The PDK used here is ASAP7 with modified .lib files: the timing, capacitance and power values were changed, while the .lef, .gds and wire RC files are unchanged. All results below are for the modified .lib, and differ from what the original PDK gives.

<file path="config.mk">
export PLATFORM = asap7
export DESIGN_NAME = clock_set_ctrl
export DESIGN_NICKNAME = d
export VERILOG_FILES = /design/src/rtl/clock_set_ctrl_pkg.sv /design/src/rtl/clock_set_ctrl_blink.sv /design/src/rtl/clock_set_ctrl.sv
export SDC_FILE = /design/constraint.sdc
export NUM_CORES = 1
export LEC_CHECK = 0
export ABC_AREA = 1
export BUFFER_PORTS_ARGS = -buffer_cell BUFx2_ASAP7_75t_R
export CORE_MARGIN = 1.2
export CORE_UTILIZATION = 41
export CORNER = WC
export DETAILED_ROUTE_END_ITERATION = 6
export GPL_TIMING_DRIVEN = 0
export PLACE_DENSITY = 0.7
export SYNTH_ARGS = -nofsm -noshare
export SYNTH_HDL_FRONTEND = slang
export SYNTH_HIERARCHICAL = 1
export SYNTH_MINIMUM_KEEP_SIZE = 0
export SYNTH_SLANG_ARGS = --single-unit
export WC_NLDM_LIB_FILES = /design/modified/asap7sc7p5t_AO_RVT_SS_nldm_211120.lib /design/modified/asap7sc7p5t_INVBUF_RVT_SS_nldm_220122.lib /design/modified/asap7sc7p5t_OA_RVT_SS_nldm_211120.lib /design/modified/asap7sc7p5t_SIMPLE_RVT_SS_nldm_211120.lib /design/modified/asap7sc7p5t_SEQ_RVT_SS_nldm_220123.lib
</file>
<file path="constraint.sdc">
# times in ps, capacitances in fF
create_clock -name sysclk -period 470 [get_ports sysclk]
set_input_delay 23.5 -clock sysclk [delete_from_list [all_inputs] [get_ports sysclk]]
set_output_delay 23.5 -clock sysclk [all_outputs]
set_load 1 [all_outputs]
</file>
<file path="src/rtl/clock_set_ctrl_pkg.sv">
// -----------------------------------------------------------------------------
// clock_set_ctrl_pkg
// Shared constants for the time-setting controller:
//   - FSM state encoding (RUN / SET_HOUR / SET_MIN / SET_SEC)
//   - edit-field codes driven on edit_field (NONE / HOUR / MIN / SEC)
//   - field maxima used for wrap-around on increment
//   - default blink and timeout periods in sysclk cycles
//   - small helpers for wrapping increments and state->field mapping
// Optional feature macro: SET_TIMEOUT_EN (adds the idle-timeout default).
// -----------------------------------------------------------------------------
package clock_set_ctrl_pkg;

  typedef enum logic [1:0] {
    ST_RUN      = 2'd0,
    ST_SET_HOUR = 2'd1,
    ST_SET_MIN  = 2'd2,
    ST_SET_SEC  = 2'd3
  } state_e;

  localparam logic [1:0] FIELD_NONE = 2'd0;
  localparam logic [1:0] FIELD_HOUR = 2'd1;
  localparam logic [1:0] FIELD_MIN  = 2'd2;
  localparam logic [1:0] FIELD_SEC  = 2'd3;

  localparam logic [4:0] HOUR_MAX = 5'd23;
  localparam logic [5:0] MIN_MAX  = 6'd59;
  localparam logic [5:0] SEC_MAX  = 6'd59;

  // 0.5 s blink half-period at 50 MHz
  localparam int BLINK_CYCLES_DEF = 25_000_000;
`ifdef SET_TIMEOUT_EN
  // 10 s idle abort at 50 MHz
  localparam int TIMEOUT_CYCLES_DEF = 500_000_000;
`endif

  // ">=" rather than "==" so an out-of-range snapshot still wraps to 0.
  function automatic logic [4:0] inc_hour(input logic [4:0] v);
    return (v >= HOUR_MAX) ? 5'd0 : v + 5'd1;
  endfunction

  function automatic logic [5:0] inc_60(input logic [5:0] v, input logic [5:0] max_v);
    return (v >= max_v) ? 6'd0 : v + 6'd1;
  endfunction

  function automatic logic [1:0] field_of(input state_e s);
    logic [1:0] f;
    case (s)
      ST_SET_HOUR: f = FIELD_HOUR;
      ST_SET_MIN:  f = FIELD_MIN;
      ST_SET_SEC:  f = FIELD_SEC;
      default:     f = FIELD_NONE;
    endcase
    return f;
  endfunction

endpackage

</file>
<file path="src/rtl/clock_set_ctrl_blink.sv">
// -----------------------------------------------------------------------------
// set_blink_gen
// Blink generator for the field under edit: a cycle counter plus a toggle flop.
//   sysclk  in  system clock
//   rst     in  synchronous active-high reset
//   clr     in  restart the blink phase: blink=1, counter=0
//   en      in  1 while the controller is (or is about to be) in a SET state;
//               0 forces blink=0 and holds the counter at 0
//   blink   out registered visibility flag, toggles every BLINK_CYCLES cycles
// -----------------------------------------------------------------------------
module set_blink_gen
  import clock_set_ctrl_pkg::*;
#(
  parameter int BLINK_CYCLES = BLINK_CYCLES_DEF
) (
  input  logic sysclk,
  input  logic rst,
  input  logic clr,
  input  logic en,
  output logic blink
);

  localparam int CW = (BLINK_CYCLES > 1) ? $clog2(BLINK_CYCLES) : 1;
  localparam logic [CW-1:0] CNT_LAST = CW'(BLINK_CYCLES - 1);

  logic [CW-1:0] cnt_q, cnt_d;
  logic          blink_q, blink_d;

  // en has priority over clr: a press that also leaves set mode must not
  // leave the display blanked/shown by a stale blink phase.
  always_comb begin
    cnt_d   = cnt_q;
    blink_d = blink_q;
    if (!en) begin
      cnt_d   = '0;
      blink_d = 1'b0;
    end else if (clr) begin
      cnt_d   = '0;
      blink_d = 1'b1;
    end else if (cnt_q == CNT_LAST) begin
      cnt_d   = '0;
      blink_d = ~blink_q;
    end else begin
      cnt_d = cnt_q + 1'b1;
    end
  end

  always_ff @(posedge sysclk) begin
    if (rst) begin
      cnt_q   <= '0;
      blink_q <= 1'b0;
    end else begin
      cnt_q   <= cnt_d;
      blink_q <= blink_d;
    end
  end

  assign blink = blink_q;

endmodule

</file>
<file path="src/rtl/clock_set_ctrl.sv">
// -----------------------------------------------------------------------------
// clock_set_ctrl
// Time-setting controller. Consumes 1-cycle short/long press pulses, edits a
// shadow copy of the time field by field and hands the result to the
// timekeeping counter with a 1-cycle load pulse.
//   sysclk          in   system clock
//   rst             in   synchronous active-high reset
//   short_pression  in   1-cycle short-press pulse
//   long_pression   in   1-cycle long-press pulse
//   cur_hour/min/sec in  live time, snapshotted on entry to set mode
//   set_mode        out  1 in any SET state
//   edit_field      out  0 none, 1 hour, 2 min, 3 sec
//   set_hour/min/sec out shadow time under edit
//   load_vld        out  1-cycle pulse; set_* carry the time to load
//   blink           out  visibility flag for the edited field, 0 in RUN
// Handshake: load_vld is a pure valid pulse with no ready; the receiver must
// take set_* in the cycle load_vld is high (they stay stable afterwards anyway).
// Optional feature macro: SET_TIMEOUT_EN adds an idle-timeout abort and the
// TIMEOUT_CYCLES parameter.
// -----------------------------------------------------------------------------
module clock_set_ctrl
  import clock_set_ctrl_pkg::*;
#(
  parameter int BLINK_CYCLES = BLINK_CYCLES_DEF
`ifdef SET_TIMEOUT_EN
  , parameter int TIMEOUT_CYCLES = TIMEOUT_CYCLES_DEF
`endif
) (
  input  logic       sysclk,
  input  logic       rst,
  input  logic       short_pression,
  input  logic       long_pression,
  input  logic [4:0] cur_hour,
  input  logic [5:0] cur_min,
  input  logic [5:0] cur_sec,
  output logic       set_mode,
  output logic [1:0] edit_field,
  output logic [4:0] set_hour,
  output logic [5:0] set_min,
  output logic [5:0] set_sec,
  output logic       load_vld,
  output logic       blink
);

  state_e     state_q, state_d;
  logic [4:0] set_hour_q, set_hour_d;
  logic [5:0] set_min_q, set_min_d;
  logic [5:0] set_sec_q, set_sec_d;
  logic       load_q, load_d;
  logic       set_mode_q, set_mode_d;
  logic [1:0] edit_field_q, edit_field_d;

  logic press_acc;   // any press seen while already in a SET state
  logic entering;    // long press taking RUN into SET_HOUR
  logic blink_en;
  logic blink_clr;

`ifdef SET_TIMEOUT_EN
  localparam int TW = (TIMEOUT_CYCLES > 1) ? $clog2(TIMEOUT_CYCLES) : 1;
  localparam logic [TW-1:0] TMO_LAST = TW'(TIMEOUT_CYCLES - 1);
  logic [TW-1:0] tmo_q, tmo_d;
`endif

  always_comb begin
    state_d    = state_q;
    set_hour_d = set_hour_q;
    set_min_d  = set_min_q;
    set_sec_d  = set_sec_q;
    load_d     = 1'b0;
    press_acc  = 1'b0;
    entering   = 1'b0;

    // long is tested first everywhere, so a simultaneous short is dropped.
    case (state_q)
      ST_RUN: begin
        if (long_pression) begin
          state_d    = ST_SET_HOUR;
          set_hour_d = cur_hour;
          set_min_d  = cur_min;
          set_sec_d  = cur_sec;
          entering   = 1'b1;
        end
      end
      ST_SET_HOUR: begin
        press_acc = long_pression | short_pression;
        if (long_pression)       state_d    = ST_SET_MIN;
        else if (short_pression) set_hour_d = inc_hour(set_hour_q);
      end
      ST_SET_MIN: begin
        press_acc = long_pression | short_pression;
        if (long_pression)       state_d   = ST_SET_SEC;
        else if (short_pression) set_min_d = inc_60(set_min_q, MIN_MAX);
      end
      ST_SET_SEC: begin
        press_acc = long_pression | short_pression;
        if (long_pression) begin
          state_d = ST_RUN;
          load_d  = 1'b1;
        end else if (short_pression) begin
          set_sec_d = inc_60(set_sec_q, SEC_MAX);
        end
      end
      default: state_d = ST_RUN;
    endcase

`ifdef SET_TIMEOUT_EN
    // A press on the expiry cycle wins: it clears the counter instead.
    tmo_d = '0;
    if (state_q != ST_RUN && !press_acc) begin
      if (tmo_q == TMO_LAST) state_d = ST_RUN;
      else                   tmo_d   = tmo_q + 1'b1;
    end
`endif

    set_mode_d   = (state_d != ST_RUN);
    edit_field_d = field_of(state_d);
    blink_en     = (state_d != ST_RUN);
    blink_clr    = entering | press_acc;
  end

  always_ff @(posedge sysclk) begin
    if (rst) begin
      state_q      <= ST_RUN;
      set_hour_q   <= '0;
      set_min_q    <= '0;
      set_sec_q    <= '0;
      load_q       <= 1'b0;
      set_mode_q   <= 1'b0;
      edit_field_q <= FIELD_NONE;
`ifdef SET_TIMEOUT_EN
      tmo_q        <= '0;
`endif
    end else begin
      state_q      <= state_d;
      set_hour_q   <= set_hour_d;
      set_min_q    <= set_min_d;
      set_sec_q    <= set_sec_d;
      load_q       <= load_d;
      set_mode_q   <= set_mode_d;
      edit_field_q <= edit_field_d;
`ifdef SET_TIMEOUT_EN
      tmo_q        <= tmo_d;
`endif
    end
  end

  set_blink_gen #(
    .BLINK_CYCLES(BLINK_CYCLES)
  ) u_blink (
    .sysclk(sysclk),
    .rst   (rst),
    .clr   (blink_clr),
    .en    (blink_en),
    .blink (blink)
  );

  assign set_mode   = set_mode_q;
  assign edit_field = edit_field_q;
  assign set_hour   = set_hour_q;
  assign set_min    = set_min_q;
  assign set_sec    = set_sec_q;
  assign load_vld   = load_q;

endmodule

</file>
<file path="asap7_excerpts/config.mk">
# Some lines of asap7/config.mk
# A value set with ?= is a default, which the design's own settings replace.
export DONT_USE_CELLS          = *x1p*_ASAP7* *xp*_ASAP7*
export DONT_USE_CELLS          += SDF* ICG*
export PLACE_DENSITY ?= 0.60
export MIN_ROUTING_LAYER       ?= M2
export MIN_CLK_ROUTING_LAYER   ?= M4
export MAX_ROUTING_LAYER       ?= M7
</file>
<file path="asap7_excerpts/tech.lef">
# Some lines of asap7/lef/asap7_tech_1x_201209.lef
LAYER M2
  TYPE ROUTING ;
  DIRECTION HORIZONTAL ;
  WIDTH 0.018 ;
  PITCH 0.045 0.036 ;
END M2
LAYER M3
  TYPE ROUTING ;
  DIRECTION VERTICAL ;
  PITCH 0.036 ;
  WIDTH 0.018 ;
END M3
LAYER M4
  TYPE ROUTING ;
  DIRECTION HORIZONTAL ;
  PITCH 0.048 ;
  WIDTH 0.024 ;
END M4
LAYER M5
  TYPE ROUTING ;
  DIRECTION VERTICAL ;
  PITCH 0.048 ;
  WIDTH 0.024 ;
END M5
LAYER M6
  TYPE ROUTING ;
  DIRECTION HORIZONTAL ;
  PITCH 0.064 ;
  WIDTH 0.032 ;
END M6
LAYER M7
  TYPE ROUTING ;
  DIRECTION VERTICAL ;
  PITCH 0.064 ;
  WIDTH 0.032 ;
  TYPE ROUTING ;
  DIRECTION VERTICAL ;
END M7
# Some lines of asap7/lef/asap7sc7p5t_28_R_1x_220121a.lef
SITE asap7sc7p5t
  CLASS CORE ;
  SIZE 0.054 BY 0.270 ;
END asap7sc7p5t
</file>
<file path="asap7_excerpts/setRC.tcl">
# Some lines of asap7/setRC.tcl
# kohm/um and fF/um, for estimates until the routed wires are extracted.
set_layer_rc -layer M2 -resistance 4.62311E-02 -capacitance 1.84542E-01
set_layer_rc -layer M3 -resistance 3.63251E-02 -capacitance 1.53955E-01
set_layer_rc -layer M4 -resistance 2.03083E-02 -capacitance 1.89434E-01
set_layer_rc -layer M5 -resistance 1.93005E-02 -capacitance 1.71593E-01
set_layer_rc -layer M6 -resistance 1.18619E-02 -capacitance 1.76146E-01
set_layer_rc -layer M7 -resistance 1.25311E-02 -capacitance 1.47030E-01
set_wire_rc -signal -resistance 3.23151E-02 -capacitance 1.73323E-01
set_wire_rc -clock -resistance 5.13971E-02 -capacitance 1.44549E-01
</file>
<file path="asap7_excerpts/modified/cells.lib">
/* modified .lib: these are not the original PDK's values */
/* Excerpt of the modified library that the flow read. Cells: for some kinds of gate, the type with
   the most instances after synthesis. Some cells of the worst setup path after layout are included.
   Some of that path's arcs have their delay table, with only the index points near the path's slews
   and loads. Where several tables fit an arc's edges, the slowest sets its delay; tables that set
   no delay on this path are left out. Further tables are examples, with their first few index
   points only. Units and nominal conditions, the same in each file, are given once. Everything else
   is left out. */
/* /design/modified/asap7sc7p5t_AO_RVT_SS_nldm_211120.lib (modified) */
library (asap7sc7p5t_AO_RVT_SS_nldm_211120) {
  delay_model : table_lookup;
  capacitive_load_unit (1,ff);
  leakage_power_unit : "1pW";
  time_unit : "1ps";
  voltage_unit : "1V";
  input_threshold_pct_fall : 50;
  input_threshold_pct_rise : 50;
  nom_voltage : 0.63;
  output_threshold_pct_fall : 50;
  output_threshold_pct_rise : 50;
  slew_lower_threshold_pct_fall : 10;
  slew_lower_threshold_pct_rise : 10;
  slew_upper_threshold_pct_fall : 90;
  slew_upper_threshold_pct_rise : 90;
  lu_table_template (delay_template_7x7_x1) {
    variable_1 : input_net_transition;
    variable_2 : total_output_net_capacitance;
  }
  cell (AOI21x1_ASAP7_75t_R) {
    area : 0.11664;
    leakage_power () {
      value : 1682.16;
    }
    pin (Y) {
      direction : output;
      function : "(!A1 * !B) + (!A2 * !B)";
      timing () {
        related_pin : "A1";
        timing_sense : negative_unate;
        timing_type : combinational;
        cell_rise (delay_template_7x7_x1) {
          index_1 ("5, 10, 20");
          index_2 ("0.36, 0.72");
          values ( \
            "14.2125, 17.1132", \
            "15.6154, 18.5372", \
            "18.2704, 21.3349" \
          );
        }
      }
    }
    pin (A1) {
      direction : input;
      capacitance : 1.1324;
    }
    pin (A2) {
      direction : input;
      capacitance : 0.973887;
    }
    pin (B) {
      direction : input;
      capacitance : 1.17298;
    }
  }
}
/* /design/modified/asap7sc7p5t_INVBUF_RVT_SS_nldm_220122.lib (modified) */
library (asap7sc7p5t_INVBUF_RVT_SS_nldm_211120) {
  lu_table_template (delay_template_7x7_x1) {
    variable_1 : input_net_transition;
    variable_2 : total_output_net_capacitance;
  }
  power_lut_template (power_template_7x7_x1) {
    variable_1 : input_transition_time;
    variable_2 : total_output_net_capacitance;
  }
  cell (BUFx2_ASAP7_75t_R) {
    area : 0.0729;
    leakage_power () {
      value : 1489.86;
    }
    pin (Y) {
      direction : output;
      function : "A";
    }
    pin (A) {
      direction : input;
      capacitance : 0.633125;
    }
  }
  cell (BUFx6f_ASAP7_75t_R) {
    area : 0.1458;
    pin (Y) {
      direction : output;
      function : "A";
      timing () {
        related_pin : "A";
        timing_sense : positive_unate;
        timing_type : combinational;
        cell_fall (delay_template_7x7_x1) {
          index_1 ("40, 80, 160, 320");
          index_2 ("2.88, 5.76, 11.52, 23.04, 46.08");
          values ( \
            "26.0528, 28.5402, 32.6399, 39.9103, 53.8122", \
            "33.4491, 36.1235, 40.4678, 47.906, 61.816", \
            "43.2061, 46.161, 50.8073, 58.5442, 72.6081", \
            "55.6345, 58.9785, 64.1457, 72.3083, 86.5568" \
          );
        }
      }
    }
    pin (A) {
      direction : input;
      capacitance : 1.39905;
    }
  }
  cell (INVx1_ASAP7_75t_R) {
    area : 0.04374;
    leakage_power () {
      value : 954.663;
    }
    pin (Y) {
      direction : output;
      function : "!A";
      timing () {
        related_pin : "A";
        timing_sense : negative_unate;
        timing_type : combinational;
        cell_rise (delay_template_7x7_x1) {
          index_1 ("5, 10");
          index_2 ("0.72, 1.44, 2.88");
          values ( \
            "6.65714, 9.79761, 15.9987", \
            "7.84269, 11.0048, 17.213" \
          );
        }
      }
      internal_power () {
        related_pin : "A";
        rise_power (power_template_7x7_x1) {
          index_1 ("5, 10");
          index_2 ("0.72, 1.44");
          values ( \
            "0.130395, 0.132408", \
            "0.126667, 0.129536" \
          );
        }
      }
    }
    pin (A) {
      direction : input;
      capacitance : 0.879724;
    }
  }
}
/* /design/modified/asap7sc7p5t_OA_RVT_SS_nldm_211120.lib (modified) */
library (asap7sc7p5t_OA_RVT_SS_nldm_211120) {
  lu_table_template (delay_template_7x7_x1) {
    variable_1 : input_net_transition;
    variable_2 : total_output_net_capacitance;
  }
  cell (OAI21x1_ASAP7_75t_R) {
    area : 0.11664;
    leakage_power () {
      value : 1527.37;
    }
    pin (Y) {
      direction : output;
      function : "(!A1 * !A2) + (!B)";
      timing () {
        related_pin : "B";
        timing_sense : negative_unate;
        timing_type : combinational;
        when : "(!A1 * A2)";
        cell_fall (delay_template_7x7_x1) {
          index_1 ("10, 20, 40, 80");
          index_2 ("5.76, 11.52");
          values ( \
            "40.3241, 68.9329", \
            "44.0896, 72.8441", \
            "52.0735, 80.5684", \
            "67.6177, 96.679" \
          );
        }
      }
    }
    pin (A1) {
      direction : input;
      capacitance : 1.33671;
    }
    pin (A2) {
      direction : input;
      capacitance : 1.13668;
    }
    pin (B) {
      direction : input;
      capacitance : 1.51783;
    }
  }
}
/* /design/modified/asap7sc7p5t_SIMPLE_RVT_SS_nldm_211120.lib (modified) */
library (asap7sc7p5t_SIMPLE_RVT_SS_nldm_211120) {
  lu_table_template (delay_template_7x7_x1) {
    variable_1 : input_net_transition;
    variable_2 : total_output_net_capacitance;
  }
  power_lut_template (power_template_7x7_x1) {
    variable_1 : input_transition_time;
    variable_2 : total_output_net_capacitance;
  }
  cell (AND2x2_ASAP7_75t_R) {
    area : 0.08748;
    leakage_power () {
      value : 2077.78;
    }
    pin (Y) {
      direction : output;
      function : "(A * B)";
      timing () {
        related_pin : "A";
        timing_sense : positive_unate;
        timing_type : combinational;
        cell_rise (delay_template_7x7_x1) {
          index_1 ("5, 10, 20");
          index_2 ("1.44, 2.88, 5.76");
          values ( \
            "32.8647, 39.4544, 51.0609", \
            "34.5208, 41.1073, 52.7219", \
            "37.5632, 44.1292, 55.7402" \
          );
        }
      }
    }
    pin (A) {
      direction : input;
      capacitance : 0.451971;
    }
    pin (B) {
      direction : input;
      capacitance : 0.495292;
    }
  }
  cell (NAND2x1_ASAP7_75t_R) {
    area : 0.08748;
    leakage_power () {
      value : 1101.49;
    }
    pin (Y) {
      direction : output;
      function : "(!A) + (!B)";
    }
    pin (A) {
      direction : input;
      capacitance : 1.23012;
    }
    pin (B) {
      direction : input;
      capacitance : 1.22951;
    }
  }
  cell (NAND2x2_ASAP7_75t_R) {
    area : 0.1458;
    pin (Y) {
      direction : output;
      function : "(!A) + (!B)";
      timing () {
        related_pin : "A";
        timing_sense : negative_unate;
        timing_type : combinational;
        cell_rise (delay_template_7x7_x1) {
          index_1 ("80, 160, 320");
          index_2 ("1.44, 2.88");
          values ( \
            "30.7324, 37.1912", \
            "41.805, 50.6028", \
            "57.2755, 68.9447" \
          );
        }
      }
    }
    pin (A) {
      direction : input;
      capacitance : 2.38232;
    }
    pin (B) {
      direction : input;
      capacitance : 2.54156;
    }
  }
  cell (NOR2x1_ASAP7_75t_R) {
    area : 0.08748;
    leakage_power () {
      value : 1623.04;
    }
    pin (Y) {
      direction : output;
      function : "(!A * !B)";
      internal_power () {
        related_pin : "B";
        rise_power (power_template_7x7_x1) {
          index_1 ("5, 10, 20");
          index_2 ("0.72, 1.44");
          values ( \
            "0.196969, 0.199836", \
            "0.191688, 0.195127", \
            "0.187428, 0.190225" \
          );
        }
      }
    }
    pin (A) {
      direction : input;
      capacitance : 1.25987;
    }
    pin (B) {
      direction : input;
      capacitance : 1.28058;
    }
  }
  cell (NOR2x2_ASAP7_75t_R) {
    area : 0.1458;
    pin (Y) {
      direction : output;
      function : "(!A * !B)";
      timing () {
        related_pin : "B";
        timing_sense : negative_unate;
        timing_type : combinational;
        cell_rise (delay_template_7x7_x1) {
          index_1 ("20, 40, 80");
          index_2 ("1.44, 2.88");
          values ( \
            "10.8408, 13.9622", \
            "13.4828, 17.5999", \
            "16.6799, 22.2189" \
          );
        }
      }
    }
    pin (A) {
      direction : input;
      capacitance : 2.42557;
    }
    pin (B) {
      direction : input;
      capacitance : 2.58247;
    }
  }
  cell (OR3x1_ASAP7_75t_R) {
    area : 0.08748;
    leakage_power () {
      value : 1802.61;
    }
    pin (Y) {
      direction : output;
      function : "(A) + (B) + (C)";
      timing () {
        related_pin : "A";
        timing_sense : positive_unate;
        timing_type : combinational;
        cell_rise (delay_template_7x7_x1) {
          index_1 ("5, 10");
          index_2 ("0.72, 1.44");
          values ( \
            "18.2883, 22.9213", \
            "19.9462, 24.6021" \
          );
        }
      }
    }
    pin (A) {
      direction : input;
      capacitance : 0.598605;
    }
    pin (B) {
      direction : input;
      capacitance : 0.556884;
    }
    pin (C) {
      direction : input;
      capacitance : 0.557452;
    }
  }
  cell (XOR2x2_ASAP7_75t_R) {
    area : 0.16038;
    leakage_power () {
      value : 2699.05;
    }
    pin (Y) {
      direction : output;
      function : "(A * !B) + (!A * B)";
      timing () {
        related_pin : "A";
        timing_sense : positive_unate;
        timing_type : combinational;
        when : "!B";
        cell_fall (delay_template_7x7_x1) {
          index_1 ("10, 20");
          index_2 ("11.52, 23.04");
          values ( \
            "70.4417, 98.8031", \
            "73.2518, 101.624" \
          );
        }
      }
    }
    pin (A) {
      direction : input;
      capacitance : 1.19463;
    }
    pin (B) {
      direction : input;
      capacitance : 1.27063;
    }
  }
}
/* /design/modified/asap7sc7p5t_SEQ_RVT_SS_nldm_220123.lib (modified) */
library (asap7sc7p5t_SEQ_RVT_SS_nldm_220123) {
  lu_table_template (delay_template_7x7) {
    variable_1 : input_net_transition;
    variable_2 : total_output_net_capacitance;
  }
  power_lut_template (passive_power_template_7x1) {
    variable_1 : input_transition_time;
  }
  cell (DFFHQNx1_ASAP7_75t_R) {
    area : 0.2916;
    leakage_power () {
      value : 5572.38;
    }
    pin (QN) {
      direction : output;
      function : "IQN";
      timing () {
        related_pin : "CLK";
        timing_sense : non_unate;
        timing_type : rising_edge;
        cell_fall (delay_template_7x7) {
          index_1 ("10, 20, 40");
          index_2 ("0.72, 1.44");
          values ( \
            "74.294, 83.0131", \
            "78.0938, 86.8128", \
            "85.2669, 93.9818" \
          );
        }
      }
    }
    pin (CLK) {
      direction : input;
      capacitance : 0.491302;
      internal_power () {
        when : "(!D * !QN)";
        fall_power (passive_power_template_7x1) {
          index_1 ("5, 10");
          values ( \
            "0.622797, 0.619895" \
          );
        }
      }
    }
    pin (D) {
      direction : input;
      capacitance : 0.577199;
    }
    ff (IQN,IQNN) {
      clocked_on : "CLK";
      next_state : "!D";
    }
  }
}
</file>
# results with the modified .lib
Use of the excerpt's cells after synthesis
Cells by type: NOR2x1 (number 155, area of all instances 13.559 um^2); INVx1 (number 84, area of all instances 3.674 um^2); DFFHQNx1 (number 49, area of all instances 14.288 um^2); NAND2x1 (number 24, area of all instances 2.100 um^2); NOR2x2 (number 18, area of all instances 2.624 um^2); AND2x2 (number 18, area of all instances 1.575 um^2); OAI21x1 (number 14, area of all instances 1.633 um^2); XOR2x2 (number 13, area of all instances 2.085 um^2); AOI21x1 (number 11, area of all instances 1.283 um^2); BUFx2 (number 7, area of all instances 0.510 um^2); BUFx6f (number 4, area of all instances 0.583 um^2); NAND2x2 (number 4, area of all instances 0.583 um^2); OR3x1 (number 2, area of all instances 0.175 um^2); types not in the excerpt (12) (number 66, area of all instances 9.535 um^2); total (number 469, area of all instances 54.208 um^2).

Cell delays on the worst setup path of the routed design
Loads are pin plus wire capacitance. Wire resistance can move a delay away from a plain table lookup.

Kind: register -> register. Clock arrival at the launching flip-flop: 62.3 ps.

Arcs: DFFHQNx1 (pins CLK -> QN, edge in and out rise -> fall, wire delay to the input 0.0 ps, input slew 32.1 ps, output load 1.44 fF, cell delay 91.0 ps); BUFx6f (pins A -> Y, edge in and out fall -> fall, wire delay to the input 0.1 ps, input slew 41.8 ps, output load 7.63 fF, cell delay 29.9 ps); XOR2x2 (pins A -> Y, edge in and out fall -> fall, wire delay to the input 0.2 ps, input slew 15.7 ps, output load 16.42 fF, cell delay 83.5 ps); NAND2x2 (pins A -> Y, edge in and out fall -> rise, wire delay to the input 0.6 ps, input slew 95.6 ps, output load 2.23 fF, cell delay 36.6 ps); NAND2x1 (pins A -> Y, edge in and out rise -> fall, wire delay to the input 0.3 ps, input slew 39.3 ps, output load 2.70 fF, cell delay 24.2 ps); NOR2x1 (pins B -> Y, edge in and out fall -> rise, wire delay to the input 0.2 ps, input slew 28.0 ps, output load 1.72 fF, cell delay 16.4 ps); OAI21x1 (pins B -> Y, edge in and out rise -> fall, wire delay to the input 0.2 ps, input slew 25.6 ps, output load 10.23 fF, cell delay 67.9 ps); BUFx6f (pins A -> Y, edge in and out fall -> fall, wire delay to the input 1.8 ps, input slew 122.2 ps, output load 27.06 fF, cell delay 52.7 ps); NOR2x2 (pins B -> Y, edge in and out fall -> rise, wire delay to the input 6.8 ps, input slew 49.1 ps, output load 0.61 fF, cell delay 11.7 ps).

Data arrival time: 486.5 ps. Data required time: 512.7 ps. Path slack: 26.2 ps.

# results with the modified .lib
==> flow_metrics.tcl <==
set metrics [dict create \
    outcome "complete, no violations" \
    layout_worst_path_cycle_share_pct 94.4 \
    fillCellCount 665 \
    cellPowerDensity_nw_per_um2 5480 \
    synth_fa_ha_area_share_pct 0 \
    drtPass1Iterations 4 \
    seq_area_um2 14.3 \
    grt_pass1_wl_um 1450 \
    fin_cells 611 \
    drtAntennaViolNets 0 \
    start_kind "flip-flop" \
    die_area_um2 193 \
    dp_hpwl_um 672 \
    maxCapViolations 0 \
    slew_headroom_pct 42.9 \
    worstPathMaxFanout 10 \
    drt-wirelength-per-cell_um 1.35 \
    multi_input_area_um2 34.5 \
    vias 3405 \
    initial_core_util_pct 41.8 \
    fin_skew_ps 5.12 \
    dp_cells 595 \
    h-tree-depth 2 \
    r2r_cells 8 \
    syn_area_um2 54.2 \
    cts_resized 0 \
    final_common_cell "NOR2x1" \
    cts_root_buf "BUFx4" \
    tightest_slew_ps 183 \
    die_x_um 13.9 \
    setup_violations 0 \
    wirelength_um 827 \
    tns_ps 0 \
    core_um2 130 \
    peakVddDrop_mv 1.67 \
    place_congestion 0.557 \
    final.min_clock_period_ps 444 \
    arrival_ps 486 \
    drv_slew 0 \
    drc 0 \
    rows 42 \
    timing.fmax_mhz 2250 \
    cts.path.max_buffers 2 \
    cts_tree "done" \
    fin_util_pct 47.3 \
    drt-initial-drc-count 49 \
    hold_path.class "in -> reg" \
    grt_overflow_total 0 \
    hold_viol 0 \
    nets 547 \
    ys_ff_latch 49 \
    vias_per_cell 5.57 \
    ys_warn_count 33 \
    synth-xor-area-share_pct 6.51 \
    synth_comb_area_leader "simple AND/OR/NAND/NOR gates" \
    cts_sinks 49 \
    syn-num-nets 490 \
    cts.clk_slew.worst_paths_ps 32 \
    path_class "reg -> reg" \
    placed_cell_area_um2 59.7 \
    mostFrequentLayoutCells "NOR2x1 (155), INVx1 (84), BUFx2 (57)" \
    grt_use_total_pct 5.61 \
    io_buffers 42 \
    syn_inst 469 \
    rsz0062_at_grt "false" \
    avgSynthCellArea_um2 0.116 \
    fp.dieH_um 13.9 \
    ios 43 \
    power.leakage_nw 797 \
    drive_above_1_share_pct 26.8 \
    end_kind "flip-flop" \
    holdPathStages 3 \
    grt_pass1_vias 3364 \
    synth.distinct_cells 25 \
    area_delta_synth_final_pct 13.2 \
    diodes 0 \
    power.total_mw 0.336 \
    grt_max_degree 15 \
    design_area_um2 61.4 \
    critPathRequiredTime_ps 513 \
    yosysSeqAreaShare_pct 26.4 \
    synthSimpleGateAreaFrac_pct 49.6 \
    clock_latency_ps 63 \
    cts_made_buffers 5 \
    synth_compound_gate_area_share_pct 7.50 \
]
[through the flow]
stage	worst slack, ps	hold slack (ps)
global route	11.7	7.73
CTS	26.3	8.16
finish	26.2	9.52
floorplan	54.2	30.3
global placement	31.1	62.8
detailed placement	27.9	62.9
[layout make-up]
cell class                      instances  area share [%]
Buffer                                 16            2.59
Inverter                               87            6.27
Clock buffer                            8            1.73
Multi-Input combinational cell        317            56.2
Timing Repair Buffer                   50            5.94
Tap cell                               84            3.99
Sequential cell                        49            23.3
[kinds of logic (layout without fill, tap and decap cells)]
group	Yosys count	count (layout)
AND/OR/NAND/NOR	261	261
buffers and inverters	103	161
AO/OA/AOI/OAI	34	34
XOR/XNOR	22	22
flip-flops	49	49
[critical path: stages (launching register included)]
cell	delay, ps
DFFHQNx1	91
BUFx6f	30
XOR2x2	83
NAND2x2	37
NAND2x1	24
NOR2x1	16
OAI21x1	68
BUFx6f	53
NOR2x2	12
[worst paths after layout]
| kind | start | endpoint | slack (ps) |
|---|---|---|---|
| min reg2reg | u_blink/blink | u_blink/blink | 110 |
| min | long_pression | load_vld | 10 |
| max | state_q[0] | u_blink/cnt_q[22] | 26 |
| max reg2reg | state_q[0] | u_blink/cnt_q[22] | 26 |
[cells in the mapped netlist]
library cell | instances | area [µm²]
OA21x2 | 1 | 0.102
XNOR2x2 | 9 | 1.44
OR2x2 | 1 | 0.0875
BUFx6f | 4 | 0.583
NOR3x1 | 35 | 5.61
INVx2 | 3 | 0.175
OAI22x1 | 6 | 0.875
BUFx5 | 1 | 0.117
AND2x2 | 18 | 1.57
BUFx3 | 3 | 0.262
DFFHQNx1 | 49 | 14.3
BUFx4f | 1 | 0.117
AOI21x1 | 11 | 1.28
INVx1 | 84 | 3.67
BUFx2 | 7 | 0.510
OR3x1 | 2 | 0.175
NAND2x2 | 4 | 0.583
AND3x1 | 1 | 0.0875
NOR2x2 | 18 | 2.62
OAI21x1 | 14 | 1.63
XOR2x2 | 13 | 2.08
AO21x1 | 2 | 0.175
NOR2x1 | 155 | 13.6
NAND2x1 | 24 | 2.10
NAND3x1 | 3 | 0.481
[where the power goes]
group,switching (mW),internal (mW)
clock network,0.0337,0.0583
registers,0.00738,0.146
logic,0.0495,0.0405
total,0.0906,0.245
[per-layer routing]
metal	vias to the layer above	wire (µm)	track usage [%]	part of all wire [%]
M2	1789	358	12.8	43
M3	86	399	11.1	48
M6	0	0	0	0
M7	-	0	0	0
M1	1498	-	-	-
M5	0	31	2.09	3.7
M4	32	38	1.33	4.6
[registers in the layout (all words and copies together) (netlist names)]
name	cells
load_vld	1
state_q	2
set_hour	5
u_blink/blink	1
set_sec	6
set_mode	1
edit_field	2
set_min	6
u_blink/cnt_q	25
[timing repair]
| action | CTS | global route |
|---|---|---|
| endpoints found under the hold margin | 8 | 0 |
| hold buffers | 8 | 0 |
| setup buffers | 0 | 0 |
No activity file was read; power rests on OpenSTA's default activity.
